===== config.mk =====
export PLATFORM = ihp-sg13g2
export DESIGN_NAME = phase_unwrap_freq
export DESIGN_NICKNAME = d
export VERILOG_FILES = /design/src/rtl/phase_unwrap_freq.sv
export SDC_FILE = /design/constraint.sdc
export NUM_CORES = 1
export LEC_CHECK = 0
export BUFFER_PORTS_ARGS = -buffer_cell sg13g2_buf_2
export CORE_ASPECT_RATIO = 0.8
export CORE_MARGIN = 20
export CORE_UTILIZATION = 60
export DETAILED_ROUTE_END_ITERATION = 10
export GPL_ROUTABILITY_DRIVEN = 0
export PLACE_DENSITY = 0.81
export SYNTH_ARGS = -nofsm -noshare
export SYNTH_HDL_FRONTEND = slang
export SYNTH_SLANG_ARGS = --single-unit

===== constraint.sdc =====
create_clock -name clk -period 3.6 [get_ports clk]
set_input_delay 0.72 -clock clk [delete_from_list [all_inputs] [get_ports clk]]
set_output_delay 0.72 -clock clk [all_outputs]
set_load 0.02 [all_outputs]

===== src/rtl/phase_unwrap_freq.sv =====
// Phase unwrapper / instantaneous-frequency stage fed by the CalAngle angle stream.
// Latency: 1 cycle from val_i to val_o (and avg_val_o); one sample accepted per cycle.
// Backpressure: none; the block always accepts and val_i gaps simply hold the outputs.
//
// Ports:
//   clk, rst_i            single clock, synchronous active-high reset
//   val_i, angle_i        wrapped binary angle (0x8000 = -pi) and its valid strobe
//   clr_i                 restart unwrap and averaging frame (sample with it is a first sample)
//   phase_o               unwrapped accumulated phase, wraps mod 2^ACC_W
//   freq_o                signed wrapped difference current - previous angle
//   val_o                 1-cycle pulse per accepted sample
//   avg_o, avg_val_o      floor mean of the last 2^LOG2_AVG differences and its update pulse

module phase_unwrap_freq #(
    parameter int ANGLE_W  = 16,
    parameter int ACC_W    = 32,
    parameter int LOG2_AVG = 4
) (
    input  logic               clk,
    input  logic               rst_i,
    input  logic               val_i,
    input  logic [ANGLE_W-1:0] angle_i,
    input  logic               clr_i,
    output logic [ACC_W-1:0]   phase_o,
    output logic [ANGLE_W-1:0] freq_o,
    output logic               val_o,
    output logic [ANGLE_W-1:0] avg_o,
    output logic               avg_val_o
);

    // The running sum needs LOG2_AVG guard bits so 2^LOG2_AVG full-scale
    // differences cannot overflow before the shift.
    localparam int SUM_W = ANGLE_W + LOG2_AVG;

    typedef enum logic {
        IDLE = 1'b0,   // no previous angle held
        RUN  = 1'b1    // previous angle held, next sample produces a difference
    } state_t;

    state_t state;
    state_t state_nxt;

    logic [ANGLE_W-1:0]  prev;
    logic [SUM_W-1:0]    sum;
    logic [LOG2_AVG-1:0] cnt;

    logic                take_first;
    logic                take_diff;
    logic                frame_done;
    logic [ANGLE_W-1:0]  diff;
    logic [ACC_W-1:0]    diff_acc;
    logic [SUM_W-1:0]    diff_sum;
    logic [SUM_W-1:0]    sum_tot;
    logic [ANGLE_W-1:0]  avg_nxt;
    logic [ACC_W-1:0]    first_phase;

    // ------------------------------------------------------------------
    // Sample classification
    // ------------------------------------------------------------------
    // clr_i forces the concurrent sample to be treated as a first sample,
    // regardless of whether a previous angle is held.
    always_comb begin
        take_first = val_i && (clr_i || (state == IDLE));
        take_diff  = val_i && !clr_i && (state == RUN);
    end

    // ------------------------------------------------------------------
    // Difference and averaging arithmetic
    // ------------------------------------------------------------------
    // The modular subtraction is exactly the wrapped phase step; the
    // half-turn (0x8000) naturally reads back as the most negative value.
    always_comb begin
        diff        = angle_i - prev;
        diff_acc    = ACC_W'($signed(diff));
        diff_sum    = SUM_W'($signed(diff));
        sum_tot     = sum + diff_sum;
        // Arithmetic shift gives a floor mean, not round-to-zero.
        avg_nxt     = ANGLE_W'($signed(sum_tot) >>> LOG2_AVG);
        first_phase = ACC_W'($signed(angle_i));
        frame_done  = (cnt == {LOG2_AVG{1'b1}});
    end

    // ------------------------------------------------------------------
    // FSM
    // ------------------------------------------------------------------
    always_ff @(posedge clk) begin
        if (rst_i) begin
            state <= IDLE;
        end else begin
            state <= state_nxt;
        end
    end

    always_comb begin
        state_nxt = state;
        if (clr_i && !val_i) begin
            state_nxt = IDLE;
        end else if (val_i) begin
            state_nxt = RUN;
        end
    end

    // ------------------------------------------------------------------
    // Datapath registers
    // ------------------------------------------------------------------
    always_ff @(posedge clk) begin
        if (rst_i) begin
            prev      <= '0;
            sum       <= '0;
            cnt       <= '0;
            phase_o   <= '0;
            freq_o    <= '0;
            val_o     <= 1'b0;
            avg_o     <= '0;
            avg_val_o <= 1'b0;
        end else begin
            val_o     <= take_first || take_diff;
            avg_val_o <= 1'b0;

            // A restart only drops the frame; avg_o keeps the last result.
            if (clr_i) begin
                sum <= '0;
                cnt <= '0;
            end

            if (take_first) begin
                phase_o <= first_phase;
                freq_o  <= '0;
                prev    <= angle_i;
            end

            if (take_diff) begin
                phase_o <= phase_o + diff_acc;
                freq_o  <= diff;
                prev    <= angle_i;
                if (frame_done) begin
                    avg_o     <= avg_nxt;
                    avg_val_o <= 1'b1;
                    sum       <= '0;
                    cnt       <= '0;
                end else begin
                    sum <= sum_tot;
                    cnt <= cnt + 1'b1;
                end
            end
        end
    end

endmodule

After elaboration in Yosys (flattened, before gate mapping)
Index checks and enable logic that the tools add are counted.
{"block": "word_totals", "elab_cells": 42, "output_inout_bits": 66, "in_bits": 20, "reg_bits": 107}
{"block": "op_classes", "mux": 13, "add_sub_neg": 4, "eq_ne": 1, "bitwise_logic": 2, "reduce_logical": 13}
{"cell": "$mux 16", "n": 4}
{"cell": "$mux 32", "n": 2}
{"cell": "$mux 20", "n": 3}
{"cell": "$add 32x32->32", "n": 1}
{"cell": "$add 20x20->20", "n": 1}
{"cell": "$sub 16x16->16", "n": 1}
{"cell": "$mux 4", "n": 3}
{"cell": "$add 4x1->4 const B", "n": 1}
{"cell": "$eq 4x4->1 const B", "n": 1}
{"cell": "$logic_and 1x1->1", "n": 4}
{"cell": "$reduce_bool 2->1", "n": 2}
{"cell": "$reduce_or 2->1", "n": 2}
{"cell": "$logic_not 1->1", "n": 2}
{"cell": "$logic_or 1x1->1", "n": 2}
{"cell": "$not 1->1", "n": 2}
{"cell": "$reduce_and 2->1", "n": 1}
{"cell": "$mux 1", "n": 1}

Longest topological paths before layout
Gate-level depths: netlist of run 1.
{"block": "depth", "depth_word": 5, "mapped_depth": 21, "ltp_nobuf": 16}

Worst setup path before layout of run 1
OpenSTA, ideal clock, no wires.
{"block": "synth_timing", "path_type": "input-to-reg", "from": "input angle_i[0]", "to": "register phase_o[19]", "t_arrival_ps": 3133, "path_slack_ps": 341, "path_buffers": 2, "required_time_ps": 3474, "path_stages": 18, "setup_time_ps": 126, "cell_sequence": "buf_16 nand2b_2 o21ai_1 a221oi_1 a221oi_1 o21ai_1 xor2_1 a22oi_1 a22oi_1 nand4_1 a21oi_2 a21oi_1 nor3_2 and2_2 buf_8 a21o_1 mux2_1 a21oi_1"}
{"block": "synth_via", "elab_chain_len": 3}
{"item": "start, declared", "line": "22", "text": "input logic [ANGLE_W-1:0] angle_i,"}
{"item": "$sub 16x16->16", "line": "73", "text": "diff = angle_i - prev;"}
{"item": "$add 32x32->32", "line": "133", "text": "phase_o <= phase_o + diff_acc;"}
{"item": "$mux 32", "line": "132", "text": "if (take_diff) begin"}
{"item": "end signal, assigned", "line": "127", "text": "phase_o <= first_phase;"}
{"item": "end signal, assigned", "line": "133"}
{"item": "end, declared", "line": "24", "text": "output logic [ACC_W-1:0] phase_o,"}
No other way between the ends.
A chain may end at the register's enable or synchronous reset.

Final worst setup path of run 1
{"block": "layout_timing", "from": "input angle_i[1]", "to": "register sum[16]"}
{"block": "layout_via", "elab_chain_len": 4}
{"item": "$sub 16x16->16", "line": "73"}
{"item": "$add 20x20->20", "line": "76", "text": "sum_tot = sum + diff_sum;"}
{"item": "$mux 20", "line": "136", "text": "if (frame_done) begin"}
{"item": "$mux 20", "line": "132"}
{"item": "end signal, assigned", "line": "142", "text": "sum <= sum_tot;"}
{"item": "end, declared", "line": "44", "text": "logic [SUM_W-1:0] sum;"}
No other way between the ends.

==> results of run 1 <==
==> where the power goes <==
group	switching, uW	total, uW	internal (uW)
Sequential	36.7	1700	1660
Clock	360	1030	670
Combinational	378	616	238
Total	774	3350	2570
==> cells by family after synthesis <==
| logic type | share of synthesized area (%) |
|---|---|
| compound gates | 19.9 |
| xor+xnor | 5.59 |
| buf+inv | 7.47 |
| flops | 34.8 |
| mux | 2.08 |
| other cells | 0.0482 |
| simple gates | 30.1 |
==> area by class of cell <==
cell class / instances / area, um2
clock buffers: 17 / 749
clock inverters: 5 / 27.2
fillers: 1223 / 6600
inverters: 30 / 163
multi-input cells: 887 / 8720
flip-flops and latches: 107 / 5240
tie cells: 107 / 777
repair buffers: 214 / 1760
==> metrics by stage <==
stage	total power [uW]	setup TNS, ns	hold WS (ns)
floorplan	2150	0	0.289
global placement	2290	-0.0281	0.289
detailed placement	2300	-1.99	0.288
finish	3350	0	0.304
CTS	3330	0	0.302
global route	3470	-0.0204	0.315
==> sequential cells by signal (all words and copies together) (netlist names) <==
register	flops
sum	20
phase_o	32
cnt	4
state	1
avg_o	16
avg_val_o	1
freq_o	16
prev	16
val_o	1
==> placed cells by master (no fill, tap or decap), drive strengths merged, types with 25 or more instances in the layout <==
| master | count |
|---|---|
| a221oi | 25 |
| xnor2 | 32 |
| dfrbpq | 107 |
| a21oi | 107 |
| inv | 35 |
| nand3 | 39 |
| nor2 | 128 |
| nor3 | 44 |
| nand2b | 42 |
| nor2b | 32 |
| a22oi | 53 |
| buf | 231 |
| o21ai | 88 |
| nand2 | 113 |
| xor2 | 26 |
| tiehi | 107 |
==> routing by layer <==
metal / wire length (um) / track usage [%] / share of wire (%)
Metal5: 26 / 0 / 0.079
Metal2: 16500 / 26.8 / 50
Metal4: 1450 / 0.179 / 4.4
Metal3: 15100 / 18.1 / 46
==> worst max path at each step <==
stage	cells after the start	end	slack, ns
after global placement	18	sum[16]$_SDFFE_PP0P_	-0.02
final	19	sum[16]$_SDFFE_PP0P_	0.19
after detailed placement	21	sum[16]$_SDFFE_PP0P_	-0.15
after global routing	18	sum[16]$_SDFFE_PP0P_	-0.02
after floorplan	18	phase_o[19]$_SDFFE_PP0P_	0.34
after CTS	18	sum[16]$_SDFFE_PP0P_	0.17
==> worst max-delay path: stages <==
cell	delay [ns]
buf_2	0.10
nand2b_1	0.09
a221oi_1	0.27
buf_1	0.14
nor3_2	0.06
o21ai_1	0.10
nand4_1	0.27
a22oi_1	0.19
a221oi_1	0.18
nor3_1	0.18
o21ai_1	0.11
a21o_1	0.18
a21o_2	0.16
or4_1	0.21
nand4_1	0.07
buf_2	0.14
mux2_1	0.15
mux2_1	0.17
a21oi_1	0.07
==> timing repair <==
| item | CTS | global route |
|---|---|---|
| setup buffers | 0 | 11 |
| endpoints found under the hold margin | 0 | 0 |
| endpoints found under the setup margin | 0 | 28 |
| gates resized for setup | 0 | 5 |
==> reports/results.tsv, run 1 <==
metric	value	unit
area leader, netlist	dfrbpq_1	
minimum clock period	3.41	ns
top cells by area, synth	dfrbpq_1 35%, a21oi_1 6.4%, nor2_1 6.1%	
Critical Path Sink Type	flip-flop	
crit share post-route	94.8	%
vias in the first global route	8319	
hold-critical path endpoint	avg_o[7]$_SDFFE_PP0P_	
crit-path max FO	8	
Initial Utilization	62.7	%
sequential area share after synthesis	34.8	%
Worst slew margin	83.0	%
Ys Warns	1	
DRC	0	
fmax	293	MHz
Placement Cell Area	16500	um2
Post-Syn Area	15100	um2
most frequent cell after synthesis	nor2_1	
initial antenna violation count	0	
H-tree depth	4	
Final Skew	0.00570	ns
Worst-path clk slew	0.03	ns
CTS Buffer Depth	2	
All-Layer GR Usage	11.0	%
cells on worst reg2reg path	18	
RR Endpoint	sum[16]$_SDFFE_PP0P_	
maximum vdd drop	0.00516	V
Final nets	1384	
status	finished with violations	
Yosys cell types	40	
Inserted Diodes	0	
Yosys reg bits	107	
pwr/cell area	192	nW/um2
largest net degree at the start of global routing	17	
top cells by count, synth	126 x nor2_1, 113 x nand2_1, 107 x dfrbpq_1	
Main synth FF type	dfrbpq_1	
Post-Layout Inst Area	17400	um2
CTS tree	built	
reg2reg setup slack	0.43	ns
TritonCTS Sinks	107	
post-layout util	72.5	%
cts hold-fix bufs	0	
Layout area overhead	15.7	%
core footprint	24000	um2
failing checks	fanout limit	
post-route setup slack	0.187	ns
RR Startpoint	prev[1]$_SDFFE_PP0P_	
global route total overflow	0	
Boundary Pins	86	
Worst Setup Start Kind	input port	
Via density	6.27	
Static Leakage	0.490	uW
routed length per placed instance	24.2	um
Die Span X	217	um
max-fanout violation count	1	
num rows	36	
global-route wire length before repair	52.6	mm
HPWL Detailed	25.7	mm
Avg Inst Size Synth	13.3	um2
drt total wl	33.1	mm
Synth top area share	34.8	%
Vias	8575	
Crit Path Category	in2reg	
Slew @ Worst Pin	0.427	ns
Post-Place Cells	1334	
WP data required	3.77	ns
Mapped Cells	1136	
Non-Filler Instances	1367	
Clock Tree Root	buf_8	
Num CTS Buffers	17	
Clock Latency Late Sink	0.30	ns
die height	182	um
hold crit path type	reg2reg	
Slew Viols, Final	0	
Iteration-0 DRC Markers	531	
post-place setup slack	-0.148	ns
ratio of cells with drive above 1 in the final layout	9.66	%
Antenna Nets Post-Route	0	
crit path from	angle_i[1]	
Max-Cap Viols	0	
Final Hold Fails	0	
full die area	39500	um2
# setup viols final	0	
drt pass-1 iters	5	
Hold Path Stages	2	
tap cells	0	
data arrival time of the critical path	3.58	ns
Hold Crit Start	avg_o[7]$_SDFFE_PP0P_	
Buffers on Ports	85	
(Power assumes the default switching activity.)
==> run 2: changes to the inputs <==
==> config.mk (replaced) <==
export PLATFORM = ihp-sg13g2
export DESIGN_NAME = phase_unwrap_freq
export DESIGN_NICKNAME = d
export VERILOG_FILES = /design/src/rtl/phase_unwrap_freq.sv
export SDC_FILE = /design/constraint.sdc
export NUM_CORES = 1
export LEC_CHECK = 0
export BUFFER_PORTS_ARGS = -buffer_cell sg13g2_buf_1
export CORE_ASPECT_RATIO = 0.8
export CORE_MARGIN = 20
export CORE_UTILIZATION = 35
export DETAILED_ROUTE_END_ITERATION = 10
export GPL_ROUTABILITY_DRIVEN = 0
export PLACE_DENSITY = 0.51
export SYNTH_ARGS = -nofsm -noshare
export SYNTH_HDL_FRONTEND = slang
export SYNTH_SLANG_ARGS = --single-unit
==> constraint.sdc (replaced) <==
create_clock -name clk -period 4.15 [get_ports clk]
set_input_delay 0.83 -clock clk [delete_from_list [all_inputs] [get_ports clk]]
set_output_delay 0.83 -clock clk [all_outputs]
set_load 0.02 [all_outputs]
==> run 2 against run 1 <==
Net effect:
- the flow still finishes with violations (fanout limit)
- clock-buffer cell count unchanged
- global-route usage shrank 3.5 points
- sequential share of layout area is 0.74 points higher
- largest cell class unchanged
==> reports/results.tsv, run 2 (synthesized netlist as in run 1, its figures left out) <==
metric	value	unit	change
global route total overflow	0		unchanged
status	finished with violations		unchanged
maximum vdd drop	0.00450	V	was 0.00516 V
Slew Viols, Final	0		unchanged
most common cell after layout, fill and taps aside	buf_1		was nor2_1
Switching Share	23.5	%	was 23.1%
Layout area overhead	13.0	%	was 15.7%
initial antenna violation count	0		unchanged
WP data required	4.33	ns	was 3.77 ns
Post-Place Cells	1319		was 1334
Worst path slowest cell	nor2b_1		was a221oi_1
TNS Setup	0	ns	unchanged
die height	226	um	was 182 um
top flop regs	phase_o: 32 flops, sum: 20 flops		unchanged
Hold Crit Start	avg_o[10]$_SDFFE_PP0P_		was avg_o[7]$_SDFFE_PP0P_
Critical Path Sink Type	flip-flop		unchanged
Boundary Pins	86		unchanged
HPWL Detailed	27.7	mm	was 25.7 mm
hold crit path type	reg2reg		unchanged
part of the power in combinational logic	17.4	%	was 18.4%
Final Skew	0.0141	ns	was 0.00570 ns
CTS tree	built		unchanged
Max stage delay on crit path	0.30	ns	was 0.27 ns
Non-Filler Instances	1341		was 1367
Hold Path Stages	2		unchanged
Via density	6.06		was 6.27
RR Startpoint	prev[0]$_SDFFE_PP0P_		was prev[1]$_SDFFE_PP0P_
crit-path max FO	8		unchanged
fmax	265	MHz	
max-fanout violation count	1		unchanged
cells on worst reg2reg path	19		was 18
Slew @ Worst Pin	0.433	ns	was 0.427 ns
drt pass-1 iters	4		was 5
Max-Cap Viols	0		unchanged
post-route setup slack	0.370	ns	was 0.187 ns
vias in the first global route	8245		was 8319
Final nets	1358		was 1384
reg2reg setup slack	0.78	ns	was 0.43 ns
Clock Latency Late Sink	0.31	ns	was 0.30 ns
drt total wl	34.6	mm	was 33.1 mm
post-place setup slack	0.0899	ns	was -0.148 ns
tap cells	0		unchanged
failing checks	fanout limit		unchanged
TritonCTS Sinks	107		unchanged
Metal2 wire length	16.8	mm	was 16.5 mm
CTS Buffer Depth	2		unchanged
hold-critical path endpoint	avg_o[10]$_SDFFE_PP0P_		was avg_o[7]$_SDFFE_PP0P_
Die Span X	272	um	was 217 um
power share of the clock group	31.6	%	was 30.8%
All-Layer GR Usage	7.54	%	was 11.0%
max reg flops	32		unchanged
routed length per placed instance	25.8	um	was 24.2 um
Worst Setup Start Kind	input port		unchanged
internal power	2210	uW	was 2570 uW
Antenna Nets Post-Route	0		unchanged
largest net degree at the start of global routing	17		unchanged
post-CTS setup buffer count	0		unchanged
Static Leakage	1.61	uW	was 0.490 uW
H-tree depth	4		unchanged
Vias	8123		was 8575
Iteration-0 DRC Markers	356		was 531
Metal4 Routed Length	648	um	was 1.45 mm
Worst slew margin	82.7	%	was 83.0%
RSZ-0062 raised after global routing	no		
Crit Path Category	in2reg		unchanged
RR Endpoint	sum[16]$_SDFFE_PP0P_		unchanged
DRC	0		unchanged
cts hold-fix bufs	0		unchanged
Final Hold Fails	0		unchanged
Biggest register	phase_o		unchanged
full die area	61400	um2	was 39500 um2
num rows	48		was 36
Buffers on Ports	85		unchanged
pwr/cell area	170	nW/um2	was 192 nW/um2
core footprint	42000	um2	was 24000 um2
Metal3 WL	17.2	mm	was 15.1 mm
commonest cells after routing, fill and taps aside	186 x buf_1, 126 x nor2_1, 113 x nand2_1		was 126 x nor2_1, 118 x buf_1, 113 x nand2_1
CTS resizes	0		unchanged
Num CTS Buffers	17		unchanged
Cell Chain, Critical Path	buf_1 -> nor2b_1 -> o21ai_1 -> nor2_1 -> a221oi_1 -> o21ai_1 -> a21oi_1 -> o21ai_1 -> a21oi_1 -> xnor2_1 -> buf_1 -> nand2_1 -> nand3b_1 -> a22oi_1 -> nand3b_1 -> buf_1 -> mux2_1 -> mux2_1 -> a21oi_1		was buf_2 -> nand2b_1 -> a221oi_1 -> buf_1 -> nor3_2 -> o21ai_1 -> nand4_1 -> a22oi_1 -> a221oi_1 -> nor3_1 -> o21ai_1 -> a21o_1 -> a21o_2 -> or4_1 -> nand4_1 -> buf_2 -> mux2_1 -> mux2_1 -> a21oi_1
minimum clock period	3.78	ns	
switching pwr	679	uW	was 774 uW
ratio of cells with drive above 1 in the final layout	2.54	%	was 9.66%
Inserted Diodes	0		unchanged
sequential share of power	51.0	%	was 50.8%
Initial Utilization	35.9	%	was 62.7%
Clock Tree Root	buf_8		unchanged
data arrival time of the critical path	3.96	ns	was 3.58 ns
global-route wire length before repair	54.4	mm	was 52.6 mm
crit share post-route	91.1	%	
# setup viols final	0		unchanged
Worst-path clk slew	0.03	ns	about the same
Final Power	2890	uW	was 3350 uW
run 2: changes by cell type in the layout (fill, tap and decap cells not counted):
cell / change
a21oi_1: +1
nor3_2: -1
buf_1: +68
buf_8: -1
buf_4: -3
nor2b_1: +1
nor2b_2: -1
nor4_2: -1
a21oi_2: -1
buf_2: -90
nor3_1: +1
nor4_1: +1
run 2: worst max-delay path by stage:
| stage | slack, ns | end | startpoint | depth (start not counted) |
|---|---|---|---|---|
| final | 0.37 | sum[16]$_SDFFE_PP0P_ | angle_i[2] | 19 |
| after global placement | 0.15 | phase_o[19]$_SDFFE_PP0P_ | angle_i[2] | 18 |
| after global routing | 0.02 | avg_o[14]$_SDFFE_PP0P_ | angle_i[2] | 19 |
| after detailed placement | 0.09 | sum[16]$_SDFFE_PP0P_ | angle_i[2] | 19 |
| after CTS | 0.43 | phase_o[19]$_SDFFE_PP0P_ | angle_i[2] | 18 |
| after floorplan | 0.78 | phase_o[19]$_SDFFE_PP0P_ | angle_i[0] | 18 |
run 2: area by class of cell:
type                    instances  area, um2
flip-flops and latches        107       5240
clock inverters                 5       27.2
repair buffers                188       1370
tie cells                     107        777
multi-input cells             887       8690
clock buffers                  17        749
inverters                      30        163
fillers                      2745      25000
run 2: routing by layer:
layer   global-route usage [%]  part of all wire, %
Metal5                       0                0.095
Metal2                    16.7                   48
Metal4                  0.0560                  1.9
Metal3                    13.7                   50
run 2: power by group through the flow:
stage               clock network, uW  registers [uW]  logic [uW]
finish                            911            1470         503
global route                      978            1480         563
CTS                               936            1470         504
detailed placement                  0            1490         501
global placement                    0            1490         499
floorplan                           0            1480         379
run 2: critical path: cells and delay by family:
family / cells / cell delay [ns]
AND/OR/NAND/NOR: 5 / 0.77
XOR/XNOR: 1 / 0.25
AO/OA/AOI/OAI: 8 / 1.28
buffers and inverters: 3 / 0.50
multiplexers: 2 / 0.32
run 2: through the flow:
step | utilization, % | hold slack, ns | instance area [um2]
4_1_cts | 40.5 | 0.296 | 17000
2_1_floorplan | - | 0.289 | 15800
3_5_place_dp | 38.7 | 0.287 | 16200
5_1_grt | 40.5 | 0.309 | 17000
6_report | 40.5 | 0.293 | 17000
3_3_place_gp | 38.7 | 0.290 | 16200
==> run 3: changes to the inputs <==
--- a/config.mk
+++ b/config.mk
@@ -5,13 +5,14 @@
 export SDC_FILE = /design/constraint.sdc
 export NUM_CORES = 1
 export LEC_CHECK = 0
+export ABC_AREA = 1
 export BUFFER_PORTS_ARGS = -buffer_cell sg13g2_buf_1
 export CORE_ASPECT_RATIO = 0.8
 export CORE_MARGIN = 20
-export CORE_UTILIZATION = 35
+export CORE_UTILIZATION = 40
 export DETAILED_ROUTE_END_ITERATION = 10
 export GPL_ROUTABILITY_DRIVEN = 0
-export PLACE_DENSITY = 0.51
+export PLACE_DENSITY = 0.58
 export SYNTH_ARGS = -nofsm -noshare
 export SYNTH_HDL_FRONTEND = slang
 export SYNTH_SLANG_ARGS = --single-unit
==> run 3 against run 2 <==
Net effect:
- the flow still finishes with violations (fanout limit)
- global-route usage about the same
- via count down 18%
- maximum frequency increased by 1.7%
- cell area is 11% lower
- routed wire length decreased by 23%
- sequential power barely moved
- critical path type unchanged
- largest cell class unchanged
==> reports/results.tsv, run 3 <==
metric	value	unit	change
Worst Setup Start Kind	input port		unchanged
CTS tree	built		unchanged
top flop regs	phase_o: 32 flops, sum: 20 flops		unchanged
CTS Buffer Depth	2		unchanged
Final nets	1230		was 1358
most repeated library cell on the critical path	nand2_2		
Hold Path Stages	2		unchanged
Antenna Nets Post-Route	0		unchanged
core footprint	31000	um2	was 42000 um2
drt pass-1 iters	4		unchanged
top cells by count, synth	202 x nand2_1, 137 x a21oi_1, 107 x dfrbpq_1		was 126 x nor2_1, 113 x nand2_1, 107 x dfrbpq_1
num rows	41		was 48
most frequent cell after synthesis	nand2_1		was nor2_1
sequential area share after synthesis	40.7	%	was 34.8%
Mapped Cells	981		was 1136
full die area	48300	um2	was 61400 um2
CTS resizes	0		unchanged
failing checks	fanout limit		unchanged
Static Leakage	1.05	uW	was 1.61 uW
H-tree depth	4		unchanged
Yosys cell types	31		was 40
data arrival time of the critical path	3.89	ns	was 3.96 ns
Buffers on Ports	85		unchanged
Slew Viols, Final	0		unchanged
initial antenna violation count	0		unchanged
Main synth FF type	dfrbpq_1		unchanged
Worst path slowest cell	nand3_1		was nor2b_1
Final Skew	0.00552	ns	was 0.0141 ns
# setup viols final	0		unchanged
Boundary Pins	86		unchanged
crit share post-route	89.5	%	was 91.1%
commonest cells after routing, fill and taps aside	202 x nand2_1, 144 x buf_1, 137 x a21oi_1		was 186 x buf_1, 126 x nor2_1, 113 x nand2_1
top cells by area, synth	dfrbpq_1 41%, nand2_1 11%, a21oi_1 9.6%		was dfrbpq_1 35%, a21oi_1 6.4%, nor2_1 6.1%
global route total overflow	0		unchanged
Slew @ Worst Pin	0.314	ns	was 0.433 ns
Clock Latency Late Sink	0.30	ns	was 0.31 ns
pwr/cell area	188	nW/um2	was 170 nW/um2
post-CTS setup buffer count	0		unchanged
Final Hold Fails	0		unchanged
max reg flops	32		unchanged
Max-Cap Viols	0		unchanged
Num CTS Buffers	17		unchanged
most common cell after layout, fill and taps aside	nand2_1		was buf_1
maximum vdd drop	0.00356	V	was 0.00450 V
max-fanout violation count	1		unchanged
Ys Warns	1		unchanged
ratio of cells with drive above 1 in the final layout	5.61	%	was 2.54%
global-route wire length before repair	42.5	mm	was 54.4 mm
HPWL Detailed	21.6	mm	was 27.7 mm
Crit Path Category	in2reg		unchanged
die height	201	um	was 226 um
Inserted Diodes	0		unchanged
Synth top area share	40.7	%	was 34.8%
Layout area overhead	17.0	%	was 13.0%
vias in the first global route	6956		was 8245
Die Span X	241	um	was 272 um
TritonCTS Sinks	107		unchanged
hold crit path type	reg2reg		unchanged
Biggest register	phase_o		unchanged
Max stage delay on crit path	0.18	ns	was 0.30 ns
largest net degree at the start of global routing	17		unchanged
RSZ-0062 raised after global routing	no		unchanged
fmax	269	MHz	was 265 MHz
Avg Inst Size Synth	13.1	um2	was 13.3 um2
Yosys reg bits	107		unchanged
WP data required	4.33	ns	about the same
Post-Syn Area	12900	um2	was 15100 um2
status	finished with violations		unchanged
crit-path max FO	8		unchanged
TNS Setup	0	ns	unchanged
tap cells	0		unchanged
Worst-path clk slew	0.03	ns	about the same
Via density	5.48		was 6.06
worst hold slack	0.303	ns	was 0.293 ns
Clock Tree Root	buf_8		unchanged
Worst slew margin	87.5	%	was 82.7%
cells on worst reg2reg path	33		was 19
All-Layer GR Usage	7.52	%	was 7.54%
Critical Path Sink Type	flip-flop		unchanged
Iteration-0 DRC Markers	250		was 356
Initial Utilization	41.6	%	was 35.9%
routed length per placed instance	21.9	um	was 25.8 um
area leader, netlist	dfrbpq_1		unchanged
minimum clock period	3.72	ns	was 3.78 ns
Vias	6646		was 8123
DRC	0		unchanged
drt total wl	26.6	mm	was 34.6 mm
cts hold-fix bufs	0		unchanged
## run 3: cell count changes after synthesis, moves of 20 or more
cell / change
a21oi_1: +31
a221oi_1: -20
a22oi_1: -35
buf_1: -61
inv_1: +69
nand2_1: +89
nand2_2: +36
nor2_1: -43
nor3_1: -34
o21ai_1: -28
## run 3: logic make-up after synthesis
group	after synthesis	synth area share (%)
and+or+nand+nor	445	28.4
AOI/OAI and AO/OA	225	16.5
buffers and inverters	144	7.78
DFF	107	40.7
xor gates and xnor gates	59	6.64
other	1	0.0563
## run 3: path summary, 6_finish.rpt
kind                                             from                  endpoint  slack, ns
worst max-delay path                       angle_i[0]  phase_o[30]$_SDFFE_PP0P_       0.43
worst min-delay path            prev[11]$_SDFFE_PP0P_     prev[11]$_SDFFE_PP0P_       0.30
worst min register to register  prev[11]$_SDFFE_PP0P_     prev[11]$_SDFFE_PP0P_       0.30
worst max register to register   prev[0]$_SDFFE_PP0P_  phase_o[30]$_SDFFE_PP0P_       0.84
## run 3: final cells by class
| cell class | count | area [um2] |
|---|---|---|
| inverter | 102 | 568 |
| clock inverter | 5 | 27.2 |
| sequential | 107 | 5240 |
| timing repair buffer | 146 | 1080 |
| clock buffer | 17 | 749 |
| fill | 1924 | 15900 |
| multi-input combinational | 729 | 6640 |
| tie | 107 | 777 |
## run 3: stage by stage
stage	util, %	cells	setup WS (ns)	area [um2]	power (uW)
6_report	48.6	1213	0.434	15100	2830
3_3_place_gp	46.1	1191	0.222	14300	1950
4_1_cts	48.6	1213	0.494	15100	2850
2_1_floorplan	-	1087	0.802	13700	1840
3_5_place_dp	46.1	1191	0.165	14300	1950
5_1_grt	48.6	1213	0.0896	15100	2950
## run 3: routing by layer
layer | wire [um] | part of all wire, % | vias up | track usage, %
Metal5 | 11 | 0.041 | - | 0
Metal4 | 361 | 1.4 | 4 | 0.0368
Metal3 | 12400 | 47 | 78 | 13.0
Metal2 | 13800 | 52 | 2955 | 17.5
Metal1 | - | - | 3609 | -
## run 3: power breakdown
| group | internal [uW] | switching [uW] |
|---|---|---|
| logic | 168 | 303 |
| registers | 1440 | 24.1 |
| clock network | 581 | 307 |
## run 3: critical path, delay by kind of cell
| family | cells | cell delay [ns] |
|---|---|---|
| AOI/OAI and AO/OA | 4 | 0.37 |
| buffers and inverters | 4 | 0.50 |
| and+or+nand+nor | 24 | 2.01 |
| xor gates and xnor gates | 1 | 0.18 |
